==> src/rtl/multicycle_ctrl.sv <==
// Purpose: control FSM for a multicycle RV32 subset core (fetch/decode/exec/mem/wb).
// Latency: branch 3, ALU/LUI/store 4, load 5 cycles with zero memory wait.
// Backpressure: mem_ready low stalls FETCH and MEM; mem_req stays high until accepted.
module multicycle_ctrl (
    input  logic        clk,
    input  logic        rst,
    input  logic [31:0] inst,
    input  logic        mem_ready,
    input  logic        branch_taken,
    output logic [2:0]  state,
    output logic        mem_req,
    output logic        mem_we,
    output logic        mem_is_fetch,
    output logic        ir_we,
    output logic        pc_we,
    output logic        pc_sel,
    output logic        alu_src_imm,
    output logic [2:0]  imm_type,
    output logic        reg_we,
    output logic [1:0]  wb_sel,
    output logic        illegal,
    output logic        instret,
    output logic [31:0] retired_count
);

    typedef enum logic [2:0] {
        S_FETCH  = 3'd0,
        S_DECODE = 3'd1,
        S_EXEC   = 3'd2,
        S_MEM    = 3'd3,
        S_WB     = 3'd4,
        S_HALT   = 3'd5
    } state_t;

    typedef enum logic [2:0] {
        C_ILLEGAL = 3'd0,
        C_OPIMM   = 3'd1,
        C_LOAD    = 3'd2,
        C_STORE   = 3'd3,
        C_BRANCH  = 3'd4,
        C_LUI     = 3'd5,
        C_RTYPE   = 3'd6
    } cls_t;

    localparam logic [2:0] IMM_I    = 3'd0;
    localparam logic [2:0] IMM_S    = 3'd1;
    localparam logic [2:0] IMM_B    = 3'd2;
    localparam logic [2:0] IMM_U    = 3'd3;
    localparam logic [2:0] IMM_NONE = 3'd4;

    localparam logic [1:0] WB_ALU = 2'd0;
    localparam logic [1:0] WB_MEM = 2'd1;
    localparam logic [1:0] WB_IMM = 2'd2;

    state_t cur, nxt;
    cls_t   cls, dec_cls;

    // Only the opcode field matters to control; the rest feeds the datapath.
    logic unused_inst_bits;
    assign unused_inst_bits = ^inst[31:7];

    assign state = cur;

    // Combinational opcode classification, captured into cls while in DECODE.
    always_comb begin
        dec_cls = C_ILLEGAL;
        case (inst[6:0])
            7'b0010011: dec_cls = C_OPIMM;
            7'b0000011: dec_cls = C_LOAD;
            7'b0100011: dec_cls = C_STORE;
            7'b1100011: dec_cls = C_BRANCH;
            7'b0110111: dec_cls = C_LUI;
            7'b0110011: dec_cls = C_RTYPE;
            default:    dec_cls = C_ILLEGAL;
        endcase
    end

    // State, latched class, sticky illegal flag and retire counter.
    always_ff @(posedge clk) begin
        if (rst) begin
            cur           <= S_FETCH;
            cls           <= C_ILLEGAL;
            illegal       <= 1'b0;
            retired_count <= 32'd0;
        end else begin
            cur <= nxt;
            if (cur == S_DECODE) begin
                cls <= dec_cls;
                if (dec_cls == C_ILLEGAL) begin
                    illegal <= 1'b1;
                end
            end
            if (instret) begin
                retired_count <= retired_count + 32'd1;
            end
        end
    end

    // Next-state and control outputs; later stages look only at the latched class.
    always_comb begin
        nxt          = cur;
        mem_req      = 1'b0;
        mem_we       = 1'b0;
        mem_is_fetch = 1'b0;
        ir_we        = 1'b0;
        pc_we        = 1'b0;
        pc_sel       = 1'b0;
        alu_src_imm  = 1'b0;
        imm_type     = IMM_NONE;
        reg_we       = 1'b0;
        wb_sel       = WB_ALU;
        instret      = 1'b0;

        if (cur == S_EXEC || cur == S_MEM || cur == S_WB) begin
            case (cls)
                C_OPIMM, C_LOAD: begin imm_type = IMM_I; alu_src_imm = 1'b1; end
                C_STORE:         begin imm_type = IMM_S; alu_src_imm = 1'b1; end
                C_BRANCH:        imm_type = IMM_B;
                C_LUI:           imm_type = IMM_U;
                default:         imm_type = IMM_NONE;
            endcase
        end

        case (cur)
            S_FETCH: begin
                mem_req      = 1'b1;
                mem_is_fetch = 1'b1;
                if (mem_ready) begin
                    ir_we = 1'b1;
                    nxt   = S_DECODE;
                end
            end
            S_DECODE: begin
                nxt = (dec_cls == C_ILLEGAL) ? S_HALT : S_EXEC;
            end
            S_EXEC: begin
                case (cls)
                    C_BRANCH: begin
                        pc_we   = 1'b1;
                        pc_sel  = branch_taken;
                        instret = 1'b1;
                        nxt     = S_FETCH;
                    end
                    C_LOAD, C_STORE:         nxt = S_MEM;
                    C_OPIMM, C_RTYPE, C_LUI: nxt = S_WB;
                    default:                 nxt = S_HALT;
                endcase
            end
            S_MEM: begin
                mem_req = 1'b1;
                mem_we  = (cls == C_STORE);
                if (mem_ready) begin
                    if (cls == C_STORE) begin
                        pc_we   = 1'b1;
                        instret = 1'b1;
                        nxt     = S_FETCH;
                    end else begin
                        nxt = S_WB;
                    end
                end
            end
            S_WB: begin
                reg_we  = 1'b1;
                pc_we   = 1'b1;
                instret = 1'b1;
                nxt     = S_FETCH;
                if (cls == C_LOAD) begin
                    wb_sel = WB_MEM;
                end else if (cls == C_LUI) begin
                    wb_sel = WB_IMM;
                end
            end
            S_HALT:  nxt = S_HALT;
            default: nxt = S_FETCH;
        endcase

        // Reset silences every strobe in the same cycle, even mid-handshake.
        if (rst) begin
            mem_req = 1'b0;
            mem_we  = 1'b0;
            ir_we   = 1'b0;
            pc_we   = 1'b0;
            reg_we  = 1'b0;
            instret = 1'b0;
            nxt     = S_FETCH;
        end
    end

endmodule

==> config.mk <==
export PLATFORM = asap7
export DESIGN_NAME = multicycle_ctrl
export DESIGN_NICKNAME = d
export VERILOG_FILES = /design/src/rtl/multicycle_ctrl.sv
export SDC_FILE = /design/constraint.sdc
export NUM_CORES = 1
export LEC_CHECK = 0
export ABC_AREA = 1
export BUFFER_PORTS_ARGS = -buffer_cell BUFx2_ASAP7_75t_R
export CAP_MARGIN = 40
export CORE_MARGIN = 1
export CORE_UTILIZATION = 56
export CORNER = BC
export CTS_CLUSTER_SIZE = 8
export DETAILED_ROUTE_END_ITERATION = 12
export PLACE_DENSITY = 0.83
export SYNTH_ARGS = -nofsm -noshare
export SYNTH_HDL_FRONTEND = slang
export SYNTH_SLANG_ARGS = --single-unit
==> constraint.sdc <==
# times in ps, capacitances in fF
create_clock -name clk -period 220 [get_ports clk]
set_input_delay 44 -clock clk [delete_from_list [all_inputs] [get_ports clk]]
set_output_delay 44 -clock clk [all_outputs]
set_load 5 [all_outputs]
==> results of run 1 <==
==> timing repair <==
action,CTS,global route
setup buffers,14,9
cloned,0,1
hold buffers,0,0
pin swaps,9,10
endpoints found under the setup margin,12,30
resized for setup,25,15
hold endpoints to repair,0,0
==> logic make-up (layout without fill, tap and decap cells) <==
group | Yosys count | after routing | synth area share [%]
xor+xnor | 6 | 6 | 2.04
buf+inv | 70 | 154 | 9.11
simple gates | 228 | 228 | 50.0
flops | 39 | 39 | 24.1
compound gates | 62 | 62 | 14.7
==> cell usage in the layout (no fill, tap or decap), drive strengths merged <==
cell type and instances:
OR3 3, AOI21 20, XOR2 6, NOR3 7, AOI211 2, BUF 99
OR2 4, NAND3 18, AO21 20, INV 55, AND2 8, NOR2 79
OR4 1, NAND2 95, AND3 13, AOI22 1, OA211 1, OAI21 10
AOI221 1, OA21 7, DFFHQN 39
==> sequential cells by signal, indices dropped and copies added, names as in the netlist <==
signal         cells
cls                3
illegal            1
retired_count     32
state              3
==> how the worst min path moves through the flow <==
stage                           startpoint          endpoint  slack, ps
after floorplan           retired_count[2]  retired_count[2]         39
after global placement    retired_count[2]  retired_count[2]         40
after detailed placement  retired_count[2]  retired_count[2]         41
after CTS                              rst          state[1]         23
after global routing                   rst          state[0]         23
final                                  rst          state[0]         24
==> cells in the mapped netlist, drive strengths merged <==
library cell | n | area share, %
OA21 | 7 | 1.5
AND2 | 8 | 1.5
OR4 | 1 | 0.22
NOR3 | 7 | 2.4
NOR2 | 79 | 16
INV | 55 | 5.8
AOI21 | 20 | 4.9
OA211 | 1 | 0.25
OR3 | 3 | 0.56
NAND3 | 18 | 6.7
AOI221 | 1 | 0.43
XOR2 | 6 | 2.0
OAI21 | 10 | 2.5
DFFHQN | 39 | 24
BUF | 15 | 3.3
AOI211 | 2 | 0.74
NAND2 | 95 | 20
AND3 | 13 | 2.4
OR2 | 4 | 0.74
AOI22 | 1 | 0.31
AO21 | 20 | 4.0
==> per-stage QoR <==
| step | utilization, % | worst slack [ps] | instance area, sq um | std cells |
|---|---|---|---|---|
| after detailed placement | 64.9 | 3.54 | 52.8 | 524 |
| after global placement | 64.9 | 4.20 | 52.8 | 524 |
| after global routing | 70.2 | -25.2 | 57.1 | 555 |
| after floorplan | - | 2.27 | 47.2 | 405 |
| after CTS | 68.3 | -20.1 | 55.5 | 546 |
| final | 70.2 | -19.3 | 57.1 | 555 |
==> final cells by class <==
| type | count | area (sq um) |
|---|---|---|
| Fill cell | 440 | 24.2 |
| Clock buffer | 8 | 0.744 |
| Tap cell | 66 | 1.92 |
| Multi-Input combinational cell | 296 | 31.8 |
| Timing Repair Buffer | 91 | 8.43 |
| Sequential cell | 39 | 11.4 |
| Inverter | 55 | 2.76 |
==> metal layers <==
metal,routed length [microns],share of wire [%],vias up
M6,0,0,0
M4,91,9.8,36
M3,457,49,179
M5,28,3.0,0
M2,353,38,1828
M1,-,-,1419
M7,0,0,-
==> power breakdown <==
part / internal (mW) / switching, mW / leakage (nW)
clock network: 0.0730 / 0.0894 / 0.533
logic: 0.0636 / 0.0839 / 31.3
registers: 0.276 / 0.0114 / 6.59
==> worst max-delay path: stages, from the launching register on <==
cell      delay, ps
DFFHQNx2         60
NAND3x2          22
INVx4             7
AO21x2           22
OA211x2          28
BUFx6f           15
==> flow_summary.ini, run 1 <==
[timing]
slew_viol_final = 0
period_needed_ps = 239
tightest_slew_ps = 75.8
rsz0062_at_grt = yes
setup_viol = 18
fin_skew_ps = 3.77
relSlewSlack_pct = 76.3
hold_violations = 0
fin_tns_setup_ps = -154
period_share_pct = 109
hold_slack_ps = 24.3
fmax_ghz = 4.18
fin_ws_ps = -19.3

[die]
num_io_pins = 86
core_area_sq_um = 81.3
die_width_microns = 11.2
num_rows = 33
initial_core_util_pct = 58.0
die_area_sq_um = 125
die_h_microns = 11.2

[finish]
nNetsFinal = 524
antennaDiodeCount = 0
drive_gt1_share_pct = 36.6
areaGrowthSynthToFinish_pct = 21.0

[power_and_ir_drop]
powerDensity_mw_per_mm2 = 10500
leakage_nw = 38.4
ir_drop_mv = 3.03
p_total_mw = 0.598

[worst_setup_path]
timing.rr.end = retired_count[17]
crit_required_ps = 176
endpoint = imm_type[0]
startpoint_type = flip-flop
ff2ff_setup_slack_ps = -6
startpoint = state[0]
critical_path_class = reg -> out
end_kind = output pin
reg2regPathDepth = 10
critPathMaxFanout = 4
timing.rr.start = state[1]
crit_arrival_ps = 195

[grt]
gr-usage-m2_pct = 19.6
grt_max_degree = 25
grt.overflow.total = 0
busiest_layer = M2
first_global_vias = 3390
grtUsagem4_pct = 3.25
grtUsageTotal_pct = 8.97
grt_pass1_wl_microns = 1470
gr-usage-m3_pct = 18.5

[outcome]
status = complete, but fails checks
failed_checks = negative setup slack

[yosys]
synth_nets = 441
ys_warn_count = 1
synth_cells = 405
seq_area_frac_synth_pct = 24.1
avgSynthCellArea_sq_um = 0.117
ys_types = 31
ys_ff_latch = 39
synth_area_sq_um = 47.2

[detailed_routing]
drtIter0Drc = 38
drt-total-wl_microns = 930
viasPerCell = 6.24
wl_per_cell_microns = 1.68
drc_errors = 0
antenna_left = 0
vias = 3462
dr.pass1.iters = 3

[min_path]
whs_path_depth = 2
min_path_type = in -> reg

[placement]
portBuffers = 60
place_congestion = 0.531
hpwl_microns = 691

[clocking]
h-tree-depth = 2
cts_made_buffers = 5
tritoncts = done
clock_latency_ps = 40
cts.sinks = 39
clk_root_buffer_cell = BUFx2
path_clk_slew_ps = 26
clockBufferDepth = 2

[flow_run]
max_cap_violations = 0
No activity file was read; power rests on OpenSTA's default activity.
==> run 2: changes to the inputs <==
Settings changed: SKIP_CTS_REPAIR_TIMING from default to 1.
Clock period 220 ps to 260 ps, I/O delays scaled along.
==> flow_summary.ini, run 2 (synthesis gave the netlist of run 1 again) <==
[detailed_routing]
wl_m3_microns = 415
viasPerCell = 6.18
drc_errors = 0
dr.pass1.iters = 4
antenna_left = 0
m2Wirelength_microns = 328
m4_length_microns = 80
dr.max_layer_used = M5
drt-total-wl_microns = 851
wl_per_cell_microns = 1.59
vias = 3313
drtIter0Drc = 76

[timing]
relSlewSlack_pct = 78.7
tightest_slew_ps = 68.1
fmax_ghz = 3.93
setup_viol = 0
rsz0062_at_grt = yes
period_needed_ps = 255
hold_violations = 0
slew_viol_final = 0
period_share_pct = 98.0
fin_skew_ps = 4.18

[clocking]
clockBufferDepth = 2
h-tree-depth = 2
path_clk_slew_ps = 26
clock_latency_ps = 40
cts.sinks = 39
cts_made_buffers = 5
tritoncts = done
clk_root_buffer_cell = BUFx2

[die]
die_h_microns = 11.2
die_width_microns = 11.2
core_area_sq_um = 81.3
num_io_pins = 86
initial_core_util_pct = 58.0
die_area_sq_um = 125
num_rows = 33

[grt]
first_global_vias = 3226
grt.overflow.total = 0
grt_pass1_wl_microns = 1410
grt_max_degree = 25
grtUsageTotal_pct = 8.63

[placement]
hpwl_microns = 699
portBuffers = 60
place_congestion = 0.520
dp_cells = 520

[outcome]
status = finished clean

[finish]
largest-register = retired_count
seq_area_sq_um = 11.4
antennaDiodeCount = 0
largest_reg_flops = 32
mostFrequentLayoutCells = 75 x NAND2x1, 72 x NOR2x1, 65 x BUFx2, 49 x INVx1, 34 x DFFHQNx1
finalNonFillerCells = 536
nNetsFinal = 505
layout_commonest_cell = NAND2x1
areaGrowthSynthToFinish_pct = 14.5
drive_gt1_share_pct = 33.4
nFillCells = 467
multi_input_area_sq_um = 31.5

[worst_setup_path]
crit_cells = 6
crit_required_ps = 208
critical_path_class = reg -> out
crit_arrival_ps = 203
crit_buf_inv = 2
end_kind = output pin
critPathMaxStageDelay_ps = 60
crit_family = flip-flops
path_cells = BUFx6f > NAND2x2 > NOR2x2 > NAND2x1 > AOI21x1 > BUFx2
reg2regPathDepth = 8
critPathMaxFanout = 4
crit_slowest_cell = DFFHQNx2
startpoint_type = flip-flop

[min_path]
min_path_type = in -> reg
whs_path_depth = 2

[power_and_ir_drop]
leakage_nw = 33.8
clockPowerShare_pct = 28.5
switchingPower_mw = 0.150
swShare_pct = 31.1
ir_drop_mv = 2.62
intPower_mw = 0.332
comb_power_share_pct = 20.4
p_seq_share_pct = 51.1
p_total_mw = 0.482
powerDensity_mw_per_mm2 = 8920

[flow_run]
max_cap_violations = 0
run 2: path summary, 6_finish.rpt:
| kind | start | endpoint | slack [ps] |
|---|---|---|---|
| min reg2reg | retired_count[2] | retired_count[2] | 41 |
| max reg2reg | state[2] | retired_count[19] | 43 |
| min | rst | state[1] | 32 |
| max | state[2] | instret | 5 |
run 2: area by class of cell:
type,count,share of cell area [%]
Clock buffer,8,1.38
Timing Repair Buffer,72,10.5
Sequential cell,39,21.2
Tap cell,66,3.56
Inverter,55,5.05
Multi-Input combinational cell,296,58.4
run 2: worst register-to-register path, stage delays in order, from the launching register on:
cell	delay, ps
DFFHQNx2	60
BUFx6f	21
NAND2x2	13
NOR2x2	12
NAND2x1	13
AOI21x1	18
BUFx6f	25
AO21x2	40
NAND2x2	7
run 2: power groups by stage:
stage	logic (mW)	clock network [mW]	registers, mW
2_1_floorplan	0.0909	0	0.248
3_3_place_gp	0.0917	0	0.255
3_5_place_dp	0.0925	0	0.255
4_1_cts	0.0927	0.138	0.246
5_1_grt	0.103	0.145	0.247
6_report	0.0981	0.138	0.246
run 2: per-layer routing:
layer,track usage [%],up-vias
M2,19.2,1739
M1,-,1381
M3,17.5,157
M7,0,-
M5,2.16,0
M4,2.99,36
M6,0,0
run 2: metrics by stage:
step	setup TNS, ps	setup WS [ps]	instance area, sq um	util (%)	hold WS, ps
6_report	0	5.23	54.0	66.4	32.4
2_1_floorplan	0	24.1	47.2	-	38.9
4_1_cts	-38.3	-10.6	53.1	65.3	30.1
5_1_grt	-4.29	-1.44	54.0	66.4	31.0
3_3_place_gp	0	37.1	52.4	64.4	40.1
3_5_place_dp	0	35.5	52.4	64.4	40.5
==> run 3: changes to the inputs <==
Settings changed: ABC_AREA 1 to default, CAP_MARGIN 40 to 5, CORE_UTILIZATION 56 to 53, PLACE_DENSITY 0.83 to 0.82.
==> flow_summary.ini, run 3 <==
[die]
initial_core_util_pct = 55.9
die_width_microns = 10.2
die_h_microns = 10.2
core_area_sq_um = 63.4
die_area_sq_um = 104
num_io_pins = 86
num_rows = 29

[finish]
antennaDiodeCount = 0
nNetsFinal = 413
largest-register = retired_count
layout_commonest_cell = BUFx2
areaGrowthSynthToFinish_pct = 23.1
mostFrequentLayoutCells = 62 x BUFx2, 47 x INVx1, 38 x DFFHQNx1, 28 x AO21x1, 25 x AND3x1
finalNonFillerCells = 436
drive_gt1_share_pct = 42.6
largest_reg_flops = 32
nFillCells = 362

[timing]
tightest_slew_ps = 55.2
period_needed_ps = 257
fmax_ghz = 3.89
fin_skew_ps = 4.31
relSlewSlack_pct = 82.7
period_share_pct = 98.7
setup_viol = 0
rsz0062_at_grt = yes
hold_slack_ps = 37.6
hold_violations = 0
slew_viol_final = 0

[worst_setup_path]
crit_required_ps = 208
crit_arrival_ps = 205
startpoint_type = flip-flop
critical_path_class = reg -> out
ff2ff_setup_slack_ps = 22
end_kind = output pin
critPathMaxFanout = 6

[detailed_routing]
viasPerCell = 6.64
drc_errors = 0
antenna_left = 0
drtIter0Drc = 49
vias = 2897
drt-total-wl_microns = 713
m2Wirelength_microns = 257
dr.pass1.iters = 3
wl_per_cell_microns = 1.64
wl_m3_microns = 354
m4_length_microns = 73

[yosys]
synth_comb_area_leader = simple AND/OR/NAND/NOR gates
seq_area_frac_synth_pct = 32.1
synth_common_cells = 47 x INVx1, 39 x DFFHQNx1, 28 x AO21x1
synthAdderAreaFrac_pct = 0
synth_nets = 341
synth_cells = 305
synth_compound_area_share_pct = 20.6
avgSynthCellArea_sq_um = 0.116
synthTopCellsByArea = DFFHQNx1 32%, AO21x1 6.9%, AND2x2 6.2%
async_flop_share_pct = 0
ys_warn_count = 1
yosys.area_share.simple_pct = 32.1
ys_ff_latch = 39
synthFlopType = DFFHQNx1
netlist.area_leader.share_pct = 32.1
synth_top_area_cell = DFFHQNx1
ys_types = 28
synth.most_common_cell = INVx1
synth_xor_area_share_pct = 5.88
synth_area_sq_um = 35.5

[clocking]
h-tree-depth = 2
clockBufferDepth = 2
tritoncts = done
clk_root_buffer_cell = BUFx2
cts.sinks = 39
path_clk_slew_ps = 27
clock_latency_ps = 40
cts_made_buffers = 5

[grt]
grt_max_degree = 30
first_global_vias = 2751
grt_pass1_wl_microns = 1160
grt.overflow.total = 0
grtUsageTotal_pct = 8.60

[power_and_ir_drop]
leakage_nw = 30.1
ir_drop_mv = 3.08
powerDensity_mw_per_mm2 = 11100

[flow_run]
max_cap_violations = 0

[min_path]
min_path_type = reg -> reg

[placement]
hpwl_microns = 538
portBuffers = 60
place_congestion = 0.552
dp_cells = 416

[outcome]
status = finished clean
==> run 3: cell count changes in the layout (fill, tap and decap cells not counted), sizes merged, moves of 10 or more <==
cell,before,now
NOR2,79,17
XNOR2,0,13
AND2,8,25
NAND3,18,0
AO21,20,31
AOI21,20,5
OR4,1,11
AND3,13,25
OR3,3,17
NAND2,95,5
==> run 3: worst paths after layout <==
path,startpoint,cells after the start,end
max,state[0],6,instret
min,illegal,1,illegal
max reg2reg,retired_count[1],6,retired_count[27]
min reg2reg,illegal,1,illegal
==> run 3: layer usage <==
| layer | global-route usage [%] | part of all wire [%] |
|---|---|---|
| M6 | 0 | 0 |
| M3 | 18.2 | 50 |
| M5 | 2.60 | 3.9 |
| M2 | 17.4 | 36 |
| M4 | 3.55 | 10 |
| M7 | 0 | 0 |
==> run 3: stage by stage <==
step / util, % / cell area (sq um) / power (mW) / setup slack, ps / TNS, ps
after floorplan: - / 35.5 / 0.293 / 14.6 / 0
after global placement: 64.7 / 41.0 / 0.309 / 22.7 / 0
after detailed placement: 64.7 / 41.0 / 0.309 / 22.2 / 0
after CTS: 66.3 / 42.1 / 0.477 / -19.4 / -52.5
after global routing: 68.9 / 43.7 / 0.495 / -2.06 / -5.43
final: 68.9 / 43.7 / 0.486 / 3.26 / 0
==> run 3: cell families (layout without fill, tap and decap cells) <==
kind of cell / Yosys count / count (layout)
simple gates: 123 / 123
compound gates: 67 / 67
buf+inv: 63 / 136
flops: 39 / 39
xor+xnor: 13 / 13
==> run 3: power by group <==
| part | internal, mW | switching, mW | total (mW) |
|---|---|---|---|
| registers | 0.229 | 0.00418 | 0.234 |
| clock network | 0.0956 | 0.0807 | 0.176 |
| logic | 0.0335 | 0.0424 | 0.0759 |
==> run 3: critical path, cell delays in order, from the launching register on <==
cell      delay [ps]
DFFHQNx2          55
NOR2x1            12
AND5x2            32
AOI22x1           15
AND2x4            23
NOR2x2             8
BUFx3             17
==> run 3: area by class of cell <==
| type | instances | area, sq um | share of cell area (%) |
|---|---|---|---|
| timing repair buffer | 80 | 6.23 | 14.3 |
| sequential | 39 | 11.4 | 26.1 |
| clock buffer | 8 | 1.04 | 2.37 |
| tap | 58 | 1.69 | 3.87 |
| inverter | 48 | 2.13 | 4.87 |
| multi-input combinational | 203 | 21.2 | 48.5 |
